==> config.mk <==
export PLATFORM = asap7
export DESIGN_NAME = rom_access_arbiter
export DESIGN_NICKNAME = d
export VERILOG_FILES = /design/src/rtl/rom_access_arbiter.sv
export SDC_FILE = /design/constraint.sdc
export NUM_CORES = 1
export LEC_CHECK = 0
export BUFFER_PORTS_ARGS = -buffer_cell BUFx2_ASAP7_75t_R
export CAP_MARGIN = 20
export CELL_PAD_IN_SITES_DETAIL_PLACEMENT = 0
export CELL_PAD_IN_SITES_GLOBAL_PLACEMENT = 1
export CORE_MARGIN = 3
export CORE_UTILIZATION = 41
export CORNER = WC
export CTS_BUF_LIST = BUFx8_ASAP7_75t_R
export CTS_CLUSTER_SIZE = 12
export DETAILED_ROUTE_END_ITERATION = 10
export GPL_ROUTABILITY_DRIVEN = 0
export GPL_TIMING_DRIVEN = 0
export PLACE_DENSITY = 0.9
export SETUP_SLACK_MARGIN = 20.0
export SYNTH_ARGS = -nofsm -noshare
export SYNTH_HDL_FRONTEND = slang
export SYNTH_SLANG_ARGS = --single-unit
==> constraint.sdc <==
# times in ps, capacitances in fF
create_clock -name clk -period 370 [get_ports clk]
set_clock_uncertainty 10 [all_clocks]
set_input_delay 55.5 -clock clk [delete_from_list [all_inputs] [get_ports clk]]
set_output_delay 55.5 -clock clk [all_outputs]
set_load 5 [all_outputs]
==> src/rtl/rom_access_arbiter.sv <==
// -----------------------------------------------------------------------------
// rom_access_arbiter
//
// Shares one program ROM (combinational data) between two requesters:
//   port 0 - core instruction fetch (fixed priority)
//   port 1 - debug / readback path (starvation-bounded)
// Each cycle at most one request is granted. The winner's address is
// registered onto rom_address, and the ROM word is registered back to the
// winner one edge later, so the valid pulse lands two cycles after the grant.
//
// Parameters:
//   ADDR_W       ROM address width
//   DATA_W       ROM data width
//   STARVE_LIMIT consecutive lost cycles after which port 1 is promoted;
//                0 gives pure fixed priority
//
// Ports:
//   clk, rst_n            clock (rising edge), async active-low reset
//   req0/addr0            port 0 request and address (held until gnt0)
//   gnt0                  combinational accept for port 0
//   valid0/data0          registered one-cycle return pulse and data, port 0
//   req1/addr1/gnt1/valid1/data1   same for port 1
//   rom_address           registered address to the ROM
//   rom_dataout           combinational ROM data for rom_address
// -----------------------------------------------------------------------------
module rom_access_arbiter #(
    parameter int ADDR_W       = 8,
    parameter int DATA_W       = 8,
    parameter int STARVE_LIMIT = 4
) (
    input  logic              clk,
    input  logic              rst_n,
    input  logic              req0,
    input  logic [ADDR_W-1:0] addr0,
    output logic              gnt0,
    output logic              valid0,
    output logic [DATA_W-1:0] data0,
    input  logic              req1,
    input  logic [ADDR_W-1:0] addr1,
    output logic              gnt1,
    output logic              valid1,
    output logic [DATA_W-1:0] data1,
    output logic [ADDR_W-1:0] rom_address,
    input  logic [DATA_W-1:0] rom_dataout
);

    // A zero limit still needs a one-bit counter so the declaration stays legal;
    // promotion is then disabled by PROMO_EN.
    localparam int               CNT_W    = (STARVE_LIMIT > 0) ? $clog2(STARVE_LIMIT + 1) : 1;
    localparam logic [CNT_W-1:0] LIMIT_C  = CNT_W'(STARVE_LIMIT);
    localparam logic [CNT_W-1:0] CNT_ONE  = CNT_W'(1);
    localparam logic             PROMO_EN = (STARVE_LIMIT != 0);

    logic [CNT_W-1:0] starve_cnt_r;
    logic             gnt0_s;
    logic             gnt1_s;
    logic             a_vld_r;
    logic             a_own_r;   // 1'b0 = port 0 owns stage A, 1'b1 = port 1

    // Arbitration: promoted port 1 first, then fixed priority to port 0.
    always_comb begin
        gnt0_s = 1'b0;
        gnt1_s = 1'b0;
        if (req1 && PROMO_EN && (starve_cnt_r == LIMIT_C)) begin
            gnt1_s = 1'b1;
        end else if (req0) begin
            gnt0_s = 1'b1;
        end else if (req1) begin
            gnt1_s = 1'b1;
        end else begin
            gnt0_s = 1'b0;
            gnt1_s = 1'b0;
        end
    end

    // Grants are forced low while reset is asserted, even if requests are high.
    assign gnt0 = gnt0_s & rst_n;
    assign gnt1 = gnt1_s & rst_n;

    // Starvation counter: counts cycles port 1 waits, saturating at the limit.
    always_ff @(posedge clk or negedge rst_n) begin
        if (!rst_n) begin
            starve_cnt_r <= {CNT_W{1'b0}};
        end else if (!req1 || gnt1_s) begin
            starve_cnt_r <= {CNT_W{1'b0}};
        end else if (starve_cnt_r != LIMIT_C) begin
            starve_cnt_r <= starve_cnt_r + CNT_ONE;
        end else begin
            starve_cnt_r <= starve_cnt_r;
        end
    end

    // Stage A: register the winning address and tag it with its owner.
    always_ff @(posedge clk or negedge rst_n) begin
        if (!rst_n) begin
            rom_address <= {ADDR_W{1'b0}};
            a_vld_r     <= 1'b0;
            a_own_r     <= 1'b0;
        end else if (gnt0_s) begin
            rom_address <= addr0;
            a_vld_r     <= 1'b1;
            a_own_r     <= 1'b0;
        end else if (gnt1_s) begin
            rom_address <= addr1;
            a_vld_r     <= 1'b1;
            a_own_r     <= 1'b1;
        end else begin
            // Idle: address bus holds so the ROM output does not toggle.
            rom_address <= rom_address;
            a_vld_r     <= 1'b0;
            a_own_r     <= a_own_r;
        end
    end

    // Stage B: capture ROM data into the owning port only; valid is a pulse.
    always_ff @(posedge clk or negedge rst_n) begin
        if (!rst_n) begin
            valid0 <= 1'b0;
            valid1 <= 1'b0;
            data0  <= {DATA_W{1'b0}};
            data1  <= {DATA_W{1'b0}};
        end else begin
            valid0 <= a_vld_r & ~a_own_r;
            valid1 <= a_vld_r & a_own_r;
            if (a_vld_r && !a_own_r) begin
                data0 <= rom_dataout;
            end else begin
                data0 <= data0;
            end
            if (a_vld_r && a_own_r) begin
                data1 <= rom_dataout;
            end else begin
                data1 <= data1;
            end
        end
    end

endmodule

==> asap7_excerpts/config.mk <==
# From asap7/config.mk (excerpt)
# The design's config.mk overrides what is set with ?=.
export DONT_USE_CELLS          = *x1p*_ASAP7* *xp*_ASAP7*
export DONT_USE_CELLS          += SDF* ICG*
export MIN_ROUTING_LAYER       ?= M2
export MIN_CLK_ROUTING_LAYER   ?= M4
export MAX_ROUTING_LAYER       ?= M7
==> asap7_excerpts/tech.lef <==
# From asap7/lef/asap7_tech_1x_201209.lef (excerpt)
LAYER M1
  TYPE ROUTING ;
  DIRECTION VERTICAL ;
  PITCH 0.036 ;
  WIDTH 0.018 ;
END M1
LAYER M2
  TYPE ROUTING ;
  DIRECTION HORIZONTAL ;
  WIDTH 0.018 ;
  PITCH 0.045 0.036 ;
END M2
LAYER M3
  TYPE ROUTING ;
  DIRECTION VERTICAL ;
  PITCH 0.036 ;
  WIDTH 0.018 ;
END M3
LAYER M4
  TYPE ROUTING ;
  DIRECTION HORIZONTAL ;
  PITCH 0.048 ;
  WIDTH 0.024 ;
END M4
LAYER M5
  TYPE ROUTING ;
  DIRECTION VERTICAL ;
  PITCH 0.048 ;
  WIDTH 0.024 ;
END M5
LAYER M6
  TYPE ROUTING ;
  DIRECTION HORIZONTAL ;
  PITCH 0.064 ;
  WIDTH 0.032 ;
END M6
LAYER M7
  TYPE ROUTING ;
  DIRECTION VERTICAL ;
  PITCH 0.064 ;
  WIDTH 0.032 ;
  TYPE ROUTING ;
  DIRECTION VERTICAL ;
END M7
# From asap7/lef/asap7sc7p5t_28_R_1x_220121a.lef (excerpt)
SITE asap7sc7p5t
  CLASS CORE ;
  SIZE 0.054 BY 0.270 ;
END asap7sc7p5t
==> asap7_excerpts/setRC.tcl <==
# From asap7/setRC.tcl (excerpt)
# kohm/um and fF/um, for estimates until the routed wires are extracted.
set_layer_rc -layer M2 -resistance 4.62311E-02 -capacitance 1.84542E-01
set_layer_rc -layer M3 -resistance 3.63251E-02 -capacitance 1.53955E-01
set_layer_rc -layer M4 -resistance 2.03083E-02 -capacitance 1.89434E-01
set_layer_rc -layer M5 -resistance 1.93005E-02 -capacitance 1.71593E-01
set_layer_rc -layer M6 -resistance 1.18619E-02 -capacitance 1.76146E-01
set_layer_rc -layer M7 -resistance 1.25311E-02 -capacitance 1.47030E-01
set_wire_rc -signal -resistance 3.23151E-02 -capacitance 1.73323E-01
set_wire_rc -clock -resistance 5.13971E-02 -capacitance 1.44549E-01
==> asap7_excerpts/cells.lib <==
/* An excerpt, not the whole library; the values are those that the flow read. Cells: for some kinds
   of gate, the type with the most total area after synthesis of run 1. It also covers part of the
   worst setup path after layout of run 1. Delay tables are given for some arcs of that path, cut to
   the rows and columns near its slews and loads. All files have the units and conditions of the
   first. Other cells, attributes and tables are omitted. */
/* asap7/lib/NLDM/asap7sc7p5t_AO_RVT_SS_nldm_211120.lib.gz */
library (asap7sc7p5t_AO_RVT_SS_nldm_211120) {
  delay_model : table_lookup;
  capacitive_load_unit (1,ff);
  leakage_power_unit : "1pW";
  time_unit : "1ps";
  voltage_unit : "1V";
  input_threshold_pct_fall : 50;
  input_threshold_pct_rise : 50;
  nom_temperature : 100;
  nom_voltage : 0.63;
  output_threshold_pct_fall : 50;
  output_threshold_pct_rise : 50;
  slew_lower_threshold_pct_fall : 10;
  slew_lower_threshold_pct_rise : 10;
  slew_upper_threshold_pct_fall : 90;
  slew_upper_threshold_pct_rise : 90;
  operating_conditions (PVT_0P63V_100C) {
    process : 1;
    temperature : 100;
    voltage : 0.63;
  }
  cell (AO21x1_ASAP7_75t_R) {
    area : 0.08748;
    leakage_power () {
      value : 1595.57;
    }
    pin (Y) {
      direction : output;
      function : "(A1 * A2) + (B)";
    }
    pin (A1) {
      direction : input;
      capacitance : 0.514506;
      rise_capacitance : 0.514506;
      fall_capacitance : 0.50706;
    }
    pin (A2) {
      direction : input;
      capacitance : 0.528252;
      rise_capacitance : 0.528014;
      fall_capacitance : 0.528252;
    }
    pin (B) {
      direction : input;
      capacitance : 0.529141;
      rise_capacitance : 0.525341;
      fall_capacitance : 0.529141;
    }
  }
}
/* asap7/lib/NLDM/asap7sc7p5t_INVBUF_RVT_SS_nldm_220122.lib.gz */
library (asap7sc7p5t_INVBUF_RVT_SS_nldm_211120) {
  lu_table_template (delay_template_7x7_x1) {
    variable_1 : input_net_transition;
    variable_2 : total_output_net_capacitance;
  }
  cell (BUFx6f_ASAP7_75t_R) {
    area : 0.1458;
    pin (Y) {
      direction : output;
      function : "A";
      timing () {
        related_pin : "A";
        timing_sense : positive_unate;
        timing_type : combinational;
        cell_rise (delay_template_7x7_x1) {
          index_1 ("10, 20, 40");
          index_2 ("2.88, 5.76");
          values ( \
            "22.4354, 26.2877", \
            "26.0903, 29.8465", \
            "32.6793, 36.4116" \
          );
        }
      }
    }
    pin (A) {
      direction : input;
      capacitance : 1.11924;
      rise_capacitance : 1.11924;
      fall_capacitance : 1.11802;
    }
  }
  cell (INVx1_ASAP7_75t_R) {
    area : 0.04374;
    leakage_power () {
      value : 707.158;
    }
    pin (Y) {
      direction : output;
      function : "!A";
      timing () {
        related_pin : "A";
        timing_sense : negative_unate;
        timing_type : combinational;
        cell_rise (delay_template_7x7_x1) {
          index_1 ("20, 40, 80, 160");
          index_2 ("0.72, 1.44, 2.88, 5.76");
          values ( \
            "15.21, 20.0288, 29.3156, 47.7034", \
            "20.1677, 26.8262, 36.9058, 55.3468", \
            "26.7299, 36.0015, 49.924, 70.5385", \
            "35.0102, 47.861, 67.3146, 96.2208" \
          );
        }
      }
    }
    pin (A) {
      direction : input;
      capacitance : 0.578766;
      rise_capacitance : 0.578766;
      fall_capacitance : 0.578112;
    }
  }
}
/* asap7/lib/NLDM/asap7sc7p5t_OA_RVT_SS_nldm_211120.lib.gz */
library (asap7sc7p5t_OA_RVT_SS_nldm_211120) {
  lu_table_template (delay_template_7x7_x1) {
    variable_1 : input_net_transition;
    variable_2 : total_output_net_capacitance;
  }
  cell (OA31x2_ASAP7_75t_R) {
    area : 0.2187;
    pin (Y) {
      direction : output;
      function : "(A1 * B1) + (A2 * B1) + (A3 * B1)";
      timing () {
        related_pin : "A1";
        timing_sense : positive_unate;
        timing_type : combinational;
        cell_rise (delay_template_7x7_x1) {
          index_1 ("10, 20, 40");
          index_2 ("1.44, 2.88");
          values ( \
            "41.0075, 47.3617", \
            "44.0823, 50.4466", \
            "51.0581, 57.365" \
          );
        }
      }
    }
    pin (A1) {
      direction : input;
      capacitance : 0.82115;
      rise_capacitance : 0.811199;
      fall_capacitance : 0.82115;
    }
    pin (A2) {
      direction : input;
      capacitance : 0.825409;
      rise_capacitance : 0.817764;
      fall_capacitance : 0.825409;
    }
    pin (A3) {
      direction : input;
      capacitance : 1.00409;
      rise_capacitance : 1.00409;
      fall_capacitance : 1.00095;
    }
    pin (B1) {
      direction : input;
      capacitance : 0.466158;
      rise_capacitance : 0.466158;
      fall_capacitance : 0.460457;
    }
  }
}
/* asap7/lib/NLDM/asap7sc7p5t_SEQ_RVT_SS_nldm_220123.lib */
library (asap7sc7p5t_SEQ_RVT_SS_nldm_220123) {
  lu_table_template (delay_template_7x7) {
    variable_1 : input_net_transition;
    variable_2 : total_output_net_capacitance;
  }
  cell (DFFASRHQNx1_ASAP7_75t_R) {
    area : 0.37908;
    leakage_power () {
      value : 4004.39;
    }
    pin (QN) {
      direction : output;
      function : "IQN";
      timing () {
        related_pin : "CLK";
        timing_sense : non_unate;
        timing_type : rising_edge;
        cell_fall (delay_template_7x7) {
          index_1 ("10, 20");
          index_2 ("0.72, 1.44");
          values ( \
            "82.1774, 91.5516", \
            "85.879, 95.2297" \
          );
        }
      }
    }
    pin (CLK) {
      direction : input;
      capacitance : 0.433982;
      rise_capacitance : 0.433982;
      fall_capacitance : 0.433396;
    }
    pin (D) {
      direction : input;
      capacitance : 0.527811;
      rise_capacitance : 0.527811;
      fall_capacitance : 0.521693;
    }
    pin (RESETN) {
      direction : input;
      capacitance : 0.704025;
      rise_capacitance : 0.704025;
      fall_capacitance : 0.701066;
    }
    pin (SETN) {
      direction : input;
      capacitance : 1.02641;
      rise_capacitance : 1.02641;
      fall_capacitance : 1.0259;
    }
    ff (IQN,IQNN) {
      clear : "!SETN";
      clocked_on : "CLK";
      next_state : "!D";
      preset : "!RESETN";
    }
  }
}
/* asap7/lib/NLDM/asap7sc7p5t_SIMPLE_RVT_SS_nldm_211120.lib.gz */
library (asap7sc7p5t_SIMPLE_RVT_SS_nldm_211120) {
  lu_table_template (delay_template_7x7_x1) {
    variable_1 : input_net_transition;
    variable_2 : total_output_net_capacitance;
  }
  cell (AND2x4_ASAP7_75t_R) {
    area : 0.1458;
    pin (Y) {
      direction : output;
      function : "(A * B)";
      timing () {
        related_pin : "B";
        timing_sense : positive_unate;
        timing_type : combinational;
        cell_rise (delay_template_7x7_x1) {
          index_1 ("5, 10, 20");
          index_2 ("2.88, 5.76");
          values ( \
            "26.8267, 32.4582", \
            "28.371, 33.9928", \
            "31.7077, 37.3114" \
          );
        }
      }
    }
    pin (A) {
      direction : input;
      capacitance : 0.952813;
      rise_capacitance : 0.952813;
      fall_capacitance : 0.933266;
    }
    pin (B) {
      direction : input;
      capacitance : 0.914873;
      rise_capacitance : 0.914334;
      fall_capacitance : 0.914873;
    }
  }
  cell (NOR2x1_ASAP7_75t_R) {
    area : 0.08748;
    leakage_power () {
      value : 1352.53;
    }
    pin (Y) {
      direction : output;
      function : "(!A * !B)";
    }
    pin (A) {
      direction : input;
      capacitance : 0.940205;
      rise_capacitance : 0.913092;
      fall_capacitance : 0.940205;
    }
    pin (B) {
      direction : input;
      capacitance : 0.955654;
      rise_capacitance : 0.955654;
      fall_capacitance : 0.953931;
    }
  }
}
== Word level (Yosys, flattened, before mapping) ==
Index checks and enable logic that the tools add are counted.
Operators by class
  $lt $le $gt $ge: 0
  shifts and indexed selects: 0
  add/sub/neg operators: 1
  multiplexer cells: 13
  reductions and logical operators: 8
  bitwise gates (word level): 5
  equality and inequality tests: 2
  divide/modulo/power cells: 0
  multiply operators: 0
Operator list (number)
  $mux 8: 2
  $mux 1: 9
  $mux 3: 2
  $and 1x1->1: 4
  $reduce_bool 2->1: 2
  $add 3x1->3 const B: 1
  $eq 3x3->1 const B: 1
  $logic_and 1x1->1: 3
  $ne 3x3->1 const B: 1
  $logic_not 1->1: 2
  $logic_or 1x1->1: 1
  $not 1->1: 1
Word-level totals
  memory bits (read-only): 0
  bits of input ports: 28
  word-level logic and storage cells: 37
  bits in registers: 31
  memories: 0
  output and inout bits: 28
  memory bits (writable): 0
  latch bits: 0

== Depth between registers and ports, before layout ==
Gate-level depths: netlist of run 1.
  depth after elaboration: 5
  gate-level depth with buffers: 4
  gate-level depth less buffers: 3

== Worst setup path before layout of run 1 ==
OpenSTA, ideal clock, no wires.
  path kind: register to output
  start point: register starve_cnt_r[0]
  end point: output gnt0
  setup slack: 18.5 ps
  path buffers: 1
  data arrival time: 286.0 ps
  required time: 304.5 ps
  stages on the path, launching flop included: 5
  cells stage by stage: DFFASRHQNx1 > NAND2x1 > OA31x2 > BUFx3 > AND2x2
Between the ends
  word-level cells in the longest chain between the ends: 4
RTL lines
  from (decl): line 54  | logic [CNT_W-1:0] starve_cnt_r;
  from (signal assigned): line 83  | starve_cnt_r <= {CNT_W{1'b0}};
  from (signal assigned): line 85  | starve_cnt_r <= {CNT_W{1'b0}};
  from (signal assigned): line 87  | starve_cnt_r <= starve_cnt_r + CNT_ONE;
  $eq 3x3->1: line 64  | if (req1 && PROMO_EN && (starve_cnt_r == LIMIT_C)) begin
  $logic_and 1x1->1: line 64
  $mux 1: line 64
  $and 1x1->1: line 77  | assign gnt0 = gnt0_s & rst_n;
  to (decl): line 35  | output logic gnt0,
No other way between the ends.

== Final worst setup path of run 1 ==
  start point: register starve_cnt_r[1]
  end point: output gnt0
The elaborated chain is that of the path after synthesis.

== Use of the excerpt's cells after synthesis of run 1 ==
Cells by type
  DFFASRHQNx1: number 31, total area 11.751 sq um
  AO21x1: number 16, total area 1.400 sq um
  INVx1: number 32, total area 1.400 sq um
  NOR2x1: number 12, total area 1.050 sq um
  BUFx6f: number 2, total area 0.292 sq um
  OA31x2: number 1, total area 0.219 sq um
  AND2x4: number 1, total area 0.146 sq um
  other types (13): number 32, total area 3.689 sq um
  all cells: number 127, total area 19.945 sq um

== Slew, load and delay along the final worst setup path of run 1 ==
Loads are pin plus wire capacitance. Wire resistance can move a delay away from a plain table lookup.
Start of the path
  path kind: register to output
  launch clock arrival: 64.8 ps
Arcs
  DFFASRHQNx1: pins CLK->QN, edges rise->fall, wire delay to the input 0.0 ps, input slew 19.1 ps, fanout 2, load capacitance 1.39 fF, cell delay 94.2 ps, output arrival 158.9 ps
  INVx1: pins A->Y, edges fall->rise, wire delay to the input 0.2 ps, input slew 43.7 ps, fanout 2, load capacitance 1.46 fF, cell delay 27.8 ps, output arrival 186.9 ps
  OA31x2: pins A1->Y, edges rise->rise, wire delay to the input 0.1 ps, input slew 32.5 ps, fanout 2, load capacitance 2.13 fF, cell delay 51.4 ps, output arrival 238.4 ps
  BUFx6f: pins A->Y, edges rise->rise, wire delay to the input 0.3 ps, input slew 26.3 ps, fanout 3, load capacitance 2.82 fF, cell delay 28.0 ps, output arrival 266.6 ps
  AND2x4: pins B->Y, edges rise->rise, wire delay to the input 0.3 ps, input slew 13.3 ps, fanout 1, load capacitance 1.28 fF, cell delay 26.4 ps, output arrival 293.3 ps
  BUFx6f: pins A->Y, edges rise->rise, wire delay to the input 0.1 ps, input slew 18.4 ps, fanout 1, load capacitance 5.42 fF, cell delay 28.5 ps, output arrival 321.9 ps
At the end point
  data arrival time: 322.6 ps
  required time: 304.5 ps
  setup slack: -18.1 ps

==> results of run 1 <==
[layer usage]
layer | vias up | GRT usage (%) | share of wire, %
M1 | 577 | - | -
M2 | 760 | 6.13 | 32
M3 | 98 | 5.84 | 38
M4 | 29 | 4.73 | 24
M5 | 0 | 1.52 | 6.2
M6 | 0 | 0 | 0
M7 | - | 0 | 0
[sequential cells by signal (all words and copies together) (netlist names)]
name and count:
a_own_r 1, starve_cnt_r 3, data1 8, rom_address 8, data0 8, a_vld_r 1, valid1 1, valid0 1
[worst reg2reg max path: cells and delay by family (launching register included)]
family,cells,stage delay [ps]
flip-flops,1,97
AND/OR/NAND/NOR,1,34
AO/OA/AOI/OAI,2,112
buffers and inverters,2,81
[stage by stage]
step / instance area (sq um) / setup slack (ps) / TNS, ps / util (%) / std cells
after floorplan: 21.3 / 23.1 / 0 / - / 157
after global placement: 26.7 / -26.7 / -44.7 / 59.7 / 260
after detailed placement: 26.7 / -27.1 / -45.6 / 59.7 / 260
after CTS: 28.6 / -18.1 / -34.2 / 63.8 / 275
after global routing: 28.6 / -28.6 / -56.4 / 63.9 / 276
final: 28.6 / -18.1 / -34.2 / 63.9 / 276
[power groups by stage]
stage,logic (mW),registers (mW),clock network [mW]
after floorplan,0.0375,0.0760,0
after global placement,0.0556,0.0763,0
after detailed placement,0.0559,0.0765,0
after CTS,0.0576,0.0751,0.0723
after global routing,0.0600,0.0755,0.0748
final,0.0568,0.0750,0.0715
[worst min path at each step]
stage                                      endpoint  cells past startpoint
after global routing           data1[0]$_DFFE_PN0P_                      2
after floorplan                 a_own_r$_DFFE_PN0P_                      0
after detailed placement       data1[1]$_DFFE_PN0P_                      2
final                          data1[1]$_DFFE_PN0P_                      2
after global placement    starve_cnt_r[1]$_DFF_PN0_                      2
after CTS                      data1[1]$_DFFE_PN0P_                      2
[final cells by class]
class / count / area [sq um]
fill: 268 / 16.2
sequential: 31 / 11.8
multi-input combinational: 58 / 6.28
timing repair buffer: 63 / 4.68
inverter: 32 / 1.40
tap: 48 / 1.40
tie: 31 / 1.36
clock buffer: 6 / 1.05
buffer: 5 / 0.583
clock inverter: 2 / 0.131
[kinds of logic after synthesis]
family                    count (synthesis)
AOI/OAI and AO/OA                        30
xor gates and xnor gates                  2
buffers and inverters                    37
DFF                                      31
other                                     1
and+or+nand+nor                          26
[cell usage in the layout (no fill, tap or decap)]
cell                     instances
AO222x2_ASAP7_75t_R              8
AND2x4_ASAP7_75t_R               2
XOR2x2_ASAP7_75t_R               1
INVx2_ASAP7_75t_R                1
BUFx2_ASAP7_75t_R               63
OA31x2_ASAP7_75t_R               1
OA211x2_ASAP7_75t_R              1
DFFASRHQNx1_ASAP7_75t_R         31
XNOR2x2_ASAP7_75t_R              1
BUFx6f_ASAP7_75t_R               4
AO21x1_ASAP7_75t_R              16
INVx3_ASAP7_75t_R                1
INVx1_ASAP7_75t_R               32
AND2x2_ASAP7_75t_R               1
NOR2x1_ASAP7_75t_R              12
TIEHIx1_ASAP7_75t_R             31
BUFx3_ASAP7_75t_R                1
BUFx8_ASAP7_75t_R                6
AND3x1_ASAP7_75t_R               8
AOI21x1_ASAP7_75t_R              1
OA21x2_ASAP7_75t_R               2
NAND2x1_ASAP7_75t_R              3
AO32x1_ASAP7_75t_R               1
[repair_timing]
| action | CTS | global route |
|---|---|---|
| setup endpoints to repair | 2 | 2 |
| setup buffers | 7 | 1 |
| resized for setup | 6 | 0 |
| pin swaps | 1 | 0 |
==> reports/results.env, run 1 <==
CLK_PATH_BUF_DEPTH=2
TRITONCTS_CLOCK_TREE='built'
SYNTH.DISTINCT_CELLS=20
PLACEMENT_ROWS=24
SYNTH.TOP_CELLS.BY_AREA='DFFASRHQNx1_ASAP7_75t_R 59%, AO21x1_ASAP7_75t_R 7.0%, AO222x2_ASAP7_75t_R 7.0%'
SYNTHESIS.INSTANCES=127
SEQ_AREA_FRAC_SYNTH_PCT=58.9
WORST_R2R_ENDPOINT='rom_address[4]$_DFFE_PN0P_'
NUMCTSBUFFERS=5
WORST_SLACK_PS=-18.1
MAXSLEWVIOLCOUNT=0
SYNTH_XOR_AREA_SHARE_PCT=1.61
CRIT_TOP_CELL='BUFx6f_ASAP7_75t_R'
INITIAL_CORE_UTILIZATION_PCT=44.5
POWER_SWITCHING_SHARE_PCT=31.9
FMAX_MHz=2580
COMBINATIONALPOWERSHARE_PCT=27.9
YOSYSWARNINGCOUNT=1
CRIT_ARRIVAL_PS=323
WIRELENGTH_MICRONS=502
DIE_WIDTH_MICRONS=13.0
FIN_TOTAL_PWR_uW=203
CRIT_START_CATEGORY='flip-flop'
AREA_GROWTH_PCT=43.6
PART_OF_THE_POWER_IN_REGISTERS_PCT=36.9
P_LEAK_nW=259
P_INT_uW=138
SYNTHESIZED_AREA_FRACTION_OCCUPIED_BY_AO_OA_AOI_AND_OAI_CELLS_PCT=17.9
SYNTH_LARGEST_AREA_CELL='DFFASRHQNx1_ASAP7_75t_R'
LARGEST_FAMILY_OF_LOGIC_CELLS_BY_SYNTHESIZED_AREA='compound AO/OA/AOI/OAI gates'
FLOORPLAN.CORE_AREA_SQ_UM=44.8
CRIT_END='gnt0'
POWER.NET_SWITCHING_uW=64.8
LAYOUT_WORST_PATH_CYCLE_SHARE_PCT=105
POSTSYNTH.TOPFLOPCELL='DFFASRHQNx1_ASAP7_75t_R'
AVGVIACOUNTPERCELL=5.30
CTS_HOLD_BUFFERS=0
FIN_NETS=255
CTS.HTREE.LEVELS=2
CRIT_PATH_TOP_DELAY_CELL='DFFASRHQNx1_ASAP7_75t_R'
WORST_HOLD_PATH_TYPE='input pin to flip-flop'
POWER_DENSITY_mW_PER_MM2=7100
CTS.SINKS=31
SYNTH_LARGEST_TYPE_AREA_FRACTION_PCT=58.9
CLK_PIN_SLEW_WORST_PATHS_PS=20
IO_PINS=56
CRITICAL_PATH_CLASS='flip-flop to primary output'
FIN_CRIT_PS=388
CRIT_CELLS=5
WL_M3_MICRONS=191
PEAKVDDDROP_mV=1.63
NUMPORTBUFFERS=55
HOLD_START='rom_dataout[1]'
DRV.MAX_CAP_VIOLATION_COUNT=0
DOMINANT_DELAY_CONTRIBUTOR_BY_CELL_FAMILY_ON_THE_CRITICAL_PATH='flip-flops'
CRITICAL_PATH.STARTPOINT='starve_cnt_r[1]$_DFF_PN0_'
STATUS='finished, violations left'
WORSTPATHCELLLIST='INVx1, OA31x2, BUFx6f, AND2x4, BUFx6f'
TIMING.CRITICAL_PATH.TO_TYPE='primary output'
YS_SEQ_ELEMENTS=31
DETAILED_PLACE_HPWL_MICRONS=416
CP.BUFFERS_INVERTERS=3
FINAL_HOLD_VIOLATIONS=0
R2R_START='starve_cnt_r[0]$_DFF_PN0_'
CP_SLOWEST_STAGE_DELAY_PS=94
FINALSETUPVIOLATIONS=2
VIOLATIONS='setup timing'
WORST_PIN_SLEW_PS=216
GRT_OVF=0
WORST-R2R-SETUP-SLACK_PS=26
SYN_AREA_PER_CELL_SQ_UM=0.157
N_ANTENNA_CELL=0
DRT-WIRELENGTH-PER-CELL_MICRONS=1.82
GRT_FIRST_PASS_WIRELENGTH_MICRONS=746
DRT_PRE_ANTENNA_ITERS=3
M4_LENGTH_MICRONS=119
VIA_COUNT=1464
SYNTHSIMPLEGATEAREAFRAC_PCT=11.7
DR.FIRST_ITER.DRC_COUNT=46
SYNTHMOSTINSTANTIATEDCELL='INVx1_ASAP7_75t_R'
RSZ_0062_RAISED_AFTER_GLOBAL_ROUTING='true'
HOLD-WORST-SLACK_PS=12.9
P_CLK_SHARE_PCT=35.2
FINAL_LAYOUT_SIZE_SUFFIX_GT1_SHARE_PCT=40.8
DRC=0
FIRST_GLOBAL_VIAS=1412
DIE_Y_MICRONS=13.0
GRT_MAX_DEGREE=34
SYNTH_FA_HA_AREA_SHARE_PCT=0
ANTENNA_LEFT=0
MAX_SLEW_MARGIN_PCT=32.4
SYNTH_COMMON_CELLS='32 x INVx1_ASAP7_75t_R, 31 x DFFASRHQNx1_ASAP7_75t_R, 16 x AO21x1_ASAP7_75t_R'
POSTSYNTH.ASYNCRESETSHARE_PCT=100
FF2FF_PATH_DEPTH=5
WORST_EP_REQUIRED_TIME_PS=305
SYN_AREA_SQ_UM=19.9
WIRELENGTH_M2_MICRONS=159
GROUTE.USAGE.OVERALL_PCT=3.62
CLOCK-ROOT-BUFFER='BUFx8_ASAP7_75t_R'
WORSTPATHMAXFANOUT=3
WORST_SKEW_PAIR.LATE_LATENCY_PS=65
FLOORPLAN.DIE_AREA_SQ_UM=168
(Power assumes the default switching activity.)
==> inputs of run 2 (changes only) <==
BUFFER_PORTS_ARGS = default   (was -buffer_cell BUFx2_ASAP7_75t_R)
CORE_UTILIZATION = 50   (was 41)
DONT_BUFFER_PORTS = 1   (was default)
PLACE_DENSITY = 0.89   (was 0.9)
==> reports/results.env, run 2 (synthesized netlist as in run 1, its figures left out) <==
STATUS='completed'
CLOCK-ROOT-BUFFER='BUFx8_ASAP7_75t_R'
FINAL_HOLD_VIOLATIONS=0
CTS.SINKS=31
RSZ_0062_RAISED_AFTER_GLOBAL_ROUTING='true'
POWER_DENSITY_mW_PER_MM2=7070
DRV.MAX_CAP_VIOLATION_COUNT=0
DIE_Y_MICRONS=12.3
WORST_R2R_ENDPOINT='rom_address[4]$_DFFE_PN0P_'
LAYOUT.CELLS.NON_FILLER=244
HOLD_START='rom_dataout[4]'
N_ANTENNA_CELL=0
HOLD_PATH_END='data0[4]$_DFFE_PN0P_'
DRT_PRE_ANTENNA_ITERS=6
WORST_PIN_SLEW_PS=198
MAXSLEWVIOLCOUNT=0
GROUTE.USAGE.OVERALL_PCT=4.24
PEAKVDDDROP_mV=2.88
WORST_EP_REQUIRED_TIME_PS=305
WORSTPATHMAXFANOUT=3
DRC=0
TIMING.CRITICAL_PATH.TO_TYPE='primary output'
PLACEMENT_ROWS=22
DETAILED_PLACE_HPWL_MICRONS=398
ANTENNA_LEFT=0
WORST_HOLD_PATH_TYPE='input pin to flip-flop'
WORST_SLACK_PS=0.660
WIRELENGTH_MICRONS=529
PLACED_CELLS_INCL_TAPS=201
MOST_COMMON_CELL_AFTER_LAYOUT_FILL_AND_TAPS_ASIDE='BUFx2_ASAP7_75t_R'
FF2FF_PATH_DEPTH=5
HOLD-PATH-CELL-COUNT=2
DR.FIRST_ITER.DRC_COUNT=25
AVGVIACOUNTPERCELL=5.93
NUMCTSBUFFERS=5
INITIAL_CORE_UTILIZATION_PCT=53.6
FLOORPLAN.DIE_AREA_SQ_UM=152
P_LEAK_nW=223
CRIT_START_CATEGORY='flip-flop'
LAYOUT_WORST_PATH_CYCLE_SHARE_PCT=99.8
IO_PINS=56
CRITICAL_PATH_CLASS='flip-flop to primary output'
CRITICAL_PATH.STARTPOINT='starve_cnt_r[1]$_DFF_PN0_'
DPL_WORST_SLACK_PS=1.69
FIRST_GLOBAL_VIAS=1471
TOP_REGS='data0 (8), data1 (8), rom_address (8)'
POSTPLACECELLAREA_SQ_UM=22.6
R2R_START='starve_cnt_r[0]$_DFF_PN0_'
GRT_FIRST_PASS_WIRELENGTH_MICRONS=775
VIA_COUNT=1448
FLOORPLAN.CORE_AREA_SQ_UM=37.2
LAYOUT.CELLS.MOST_COMMON_LIST='37 x BUFx2_ASAP7_75t_R, 34 x INVx1_ASAP7_75t_R, 31 x DFFASRHQNx1_ASAP7_75t_R, 31 x TIEHIx1_ASAP7_75t_R, 16 x AO21x1_ASAP7_75t_R'
WORST-R2R-SETUP-SLACK_PS=23
FIN_CRIT_PS=369
FINAL_AREA_SQ_UM=26.3
CLK_PIN_SLEW_WORST_PATHS_PS=20
GRT_OVF=0
NUMPORTBUFFERS=0
MAX_SLEW_MARGIN_PCT=38.3
AREA_GROWTH_PCT=31.8
DIE_WIDTH_MICRONS=12.3
CRIT_ARRIVAL_PS=304
FINALSETUPVIOLATIONS=0
TRITONCTS_CLOCK_TREE='built'
FMAX_MHz=2710
GRT_MAX_DEGREE=32
FIN_NETS=227
DRT-WIRELENGTH-PER-CELL_MICRONS=2.17
FINAL_LAYOUT_SIZE_SUFFIX_GT1_SHARE_PCT=32.0
CLK_PATH_BUF_DEPTH=2
POST-ROUTE-UTIL_PCT=70.7
CTS.HTREE.LEVELS=2
WORST_SKEW_PAIR.LATE_LATENCY_PS=65
run 2: cell count changes in the layout (fill, tap and decap cells not counted):
cell | previous run | this run
BUFx8_ASAP7_75t_R | 6 | 5
NOR2x1_ASAP7_75t_R | 12 | 11
BUFx6f_ASAP7_75t_R | 4 | 3
BUFx2_ASAP7_75t_R | 63 | 37
INVx1_ASAP7_75t_R | 32 | 34
INVx3_ASAP7_75t_R | 1 | 0
NOR2x2_ASAP7_75t_R | 0 | 1
BUFx3_ASAP7_75t_R | 1 | 0
run 2: metrics by stage:
stage	power [mW]	hold WS [ps]	setup TNS, ps
after floorplan	0.114	17.3	0
after global placement	0.117	18.8	0
after detailed placement	0.118	18.7	0
after CTS	0.187	1.54	-1.38
after global routing	0.192	0.0432	-8.73
final	0.186	2.03	0
run 2: routing by layer:
| metal | share of wire [%] | wire [microns] | vias up | global-route usage, % |
|---|---|---|---|---|
| M7 | 0 | 0 | - | 0 |
| M6 | 0.57 | 3 | 0 | 0 |
| M5 | 7.9 | 42 | 4 | 2.33 |
| M4 | 21 | 113 | 38 | 4.99 |
| M3 | 45 | 239 | 139 | 8.08 |
| M2 | 25 | 130 | 746 | 5.80 |
| M1 | - | - | 521 | - |
run 2: repair_timing:
action,CTS,global route
gates resized for setup,3,0
endpoints found under the hold margin,50,2
endpoints found under the setup margin,2,8
pin swaps,2,0
setup buffers,5,1
hold buffers,27,2
run 2: critical path: stages, from the launching register on:
cell and delay, ps:
DFFASRHQNx1_ASAP7_75t_R 95, INVx1_ASAP7_75t_R 30, OA31x2_ASAP7_75t_R 49, BUFx6f_ASAP7_75t_R 29
AND2x4_ASAP7_75t_R 35
run 2: power by group:
| part | switching, mW | internal [mW] |
|---|---|---|
| Combinational | 0.0318 | 0.0159 |
| Sequential | 0.00375 | 0.0712 |
| Clock | 0.0258 | 0.0371 |
run 2: layout make-up:
| class | count | area (sq um) |
|---|---|---|
| buffer | 5 | 0.583 |
| timing repair buffer | 35 | 2.55 |
| inverter | 32 | 1.40 |
| clock inverter | 3 | 0.146 |
| tap | 44 | 1.28 |
| fill | 191 | 10.9 |
| clock buffer | 5 | 0.875 |
| multi-input combinational | 58 | 6.34 |
| sequential | 31 | 11.8 |
| tie | 31 | 1.36 |
run 2: how the worst max path moves through the flow:
| stage | slack, ps | end |
|---|---|---|
| 2_1_floorplan | 23 | gnt1 |
| 3_3_place_gp | 5 | gnt1 |
| 3_5_place_dp | 2 | gnt1 |
| 4_1_cts | -1 | gnt0 |
| 5_1_grt | -9 | gnt0 |
| 6_report | 0.7 | gnt0 |
==> inputs of run 3 (changes only) <==
CORE_MARGIN = default   (was 3)
clock period = 430 ps   (was 370 ps; I/O delays follow)
==> reports/results.env, run 3 (synthesized netlist as in run 1, its figures left out) <==
STATUS='completed'
PEAKVDDDROP_mV=2.16
CTS.HTREE.LEVELS=2
FLOORPLAN.DIE_AREA_SQ_UM=69.1
CP_SLOWEST_STAGE_DELAY_PS=97
CRIT_PATH_TOP_DELAY_CELL='DFFASRHQNx1_ASAP7_75t_R'
CRITICAL_PATH_CLASS='flip-flop to primary output'
WORST_SKEW_PAIR.LATE_LATENCY_PS=66
SETUP-TNS-FINAL_PS=0
TRITONCTS_CLOCK_TREE='built'
DRT_PRE_ANTENNA_ITERS=3
FINAL_HOLD_VIOLATIONS=0
NUMPORTBUFFERS=0
FMAX_MHz=2530
WORST_PIN_SLEW_PS=204
AVGVIACOUNTPERCELL=5.84
CRIT_START_CATEGORY='flip-flop'
GROUTE.USAGE.OVERALL_PCT=6.98
CRIT_ARRIVAL_PS=321
DR.FIRST_ITER.DRC_COUNT=44
MOST_COMMON_CELL_AFTER_LAYOUT_FILL_AND_TAPS_ASIDE='INVx1_ASAP7_75t_R'
WIRELENGTH_M2_MICRONS=111
LAYOUT.CELLS.NON_FILLER=224
FINALSETUPVIOLATIONS=0
INITIAL_CORE_UTILIZATION_PCT=51.3
DRT-WIRELENGTH-PER-CELL_MICRONS=1.67
DIE_WIDTH_MICRONS=8.32
FIN_TOTAL_PWR_uW=157
WIRELENGTH_MICRONS=375
N_ANTENNA_CELL=0
FINAL_AREA_SQ_UM=24.7
CTS.SINKS=31
WORST_SLACK_PS=34.6
ANTENNA_LEFT=0
WORST_EP_REQUIRED_TIME_PS=356
GRT_OVF=0
DRC=0
IO_PINS=56
FIRST_GLOBAL_VIAS=1269
TOPROUTINGLAYERUSED='M5'
PLACED_CELLS_INCL_TAPS=203
RSZ_0062_RAISED_AFTER_GLOBAL_ROUTING='false'
TIMING.CRITICAL_PATH.TO_TYPE='primary output'
WORSTPATHMAXFANOUT=10
GRT_FIRST_PASS_WIRELENGTH_MICRONS=579
VIA_COUNT=1308
TOP_REGS='data0 (8), data1 (8), rom_address (8)'
M4_LENGTH_MICRONS=49
FLOORPLAN.CORE_AREA_SQ_UM=38.9
WORST_HOLD_PATH_TYPE='input pin to flip-flop'
POWER_DENSITY_mW_PER_MM2=6340
POSTPLACECELLAREA_SQ_UM=22.6
CLK_PATH_BUF_DEPTH=2
FINAL_LAYOUT_SIZE_SUFFIX_GT1_SHARE_PCT=23.6
POST-ROUTE-UTIL_PCT=63.6
CLK_PIN_SLEW_WORST_PATHS_PS=19
GRT_MAX_DEGREE=32
FIN_CRIT_PS=395
FINAL.FILL_COUNT=212
DETAILED_PLACE_HPWL_MICRONS=276
LAYOUT.CELLS.MOST_COMMON_LIST='34 x INVx1_ASAP7_75t_R, 31 x DFFASRHQNx1_ASAP7_75t_R, 31 x TIEHIx1_ASAP7_75t_R, 16 x AO21x1_ASAP7_75t_R, 15 x BUFx2_ASAP7_75t_R'
HOLD-WORST-SLACK_PS=3.34
MAXSLEWVIOLCOUNT=0
CLOCK-ROOT-BUFFER='BUFx8_ASAP7_75t_R'
PLACEMENT_ROWS=23
DRV.MAX_CAP_VIOLATION_COUNT=0
WL_M3_MICRONS=164
NUMCTSBUFFERS=5
FIN_NETS=205
DIE_Y_MICRONS=8.32
WORSTPATHCELLLIST='NAND2x1, OA31x2, BUFx6f, AND2x4'
P_LEAK_nW=201
AREA_GROWTH_PCT=24.1
MAX_SLEW_MARGIN_PCT=36.4
DPL_WORST_SLACK_PS=51.5
LAYOUT_WORST_PATH_CYCLE_SHARE_PCT=92.0
run 3: cell types whose count changed in the layout (fill, tap and decap cells not counted), sizes merged:
cell / delta
BUF: -22
run 3: repair_timing:
item                                   4_1_cts  5_1_grt
gates resized for setup                      1        3
setup endpoints to repair                    2        2
setup buffers                                2        0
gates cloned                                 0        0
endpoints found under the hold margin       42        0
hold buffers                                11        0
run 3: layout make-up:
class                      instances  area (sq um)  share of cell area [%]
sequential                        31          11.8                    47.5
multi-input combinational         58          6.34                    25.6
inverter                          32          1.40                    5.66
tie                               31          1.36                    5.48
tap                               46          1.34                    5.42
timing repair buffer              13         0.948                    3.83
clock buffer                       5         0.875                    3.54
buffer                             5         0.583                    2.36
clock inverter                     3         0.146                   0.589
run 3: final timing paths:
kind                            cells past startpoint                         end                       from  slack [ps]
max in group asynchronous                           1   starve_cnt_r[0]$_DFF_PN0_                      rst_n         341
worst min register to register                      2        data1[7]$_DFFE_PN0P_       data1[7]$_DFFE_PN0P_         103
worst max register to register                      5  rom_address[4]$_DFFE_PN0P_  starve_cnt_r[0]$_DFF_PN0_          87
min in group asynchronous                           1        data0[7]$_DFFE_PN0P_                      rst_n          27
worst min-delay path                                1  rom_address[7]$_DFFE_PN0P_                   addr0[7]           3
worst max-delay path                                4                        gnt0  starve_cnt_r[0]$_DFF_PN0_          35
run 3: routing by layer:
layer  global-route usage (%)  vias to the layer above
M7                          0                        -
M6                          0                        0
M5                       4.68                        0
M4                       3.84                       48
M3                       13.0                      114
M2                       13.4                      669
M1                          -                      477
run 3: worst max-delay path: cells and delay by family, from the launching register on:
kind | cells | cell delay (ps)
compound gates | 1 | 50
flops | 1 | 97
buf+inv | 1 | 36
simple gates | 2 | 71
run 3: power by group:
part	switching [mW]	total [mW]	leakage, nW	internal, mW
sequential	0.00322	0.0646	72.7	0.0613
combinational	0.0259	0.0378	110	0.0117
clock	0.0224	0.0544	17.9	0.0320
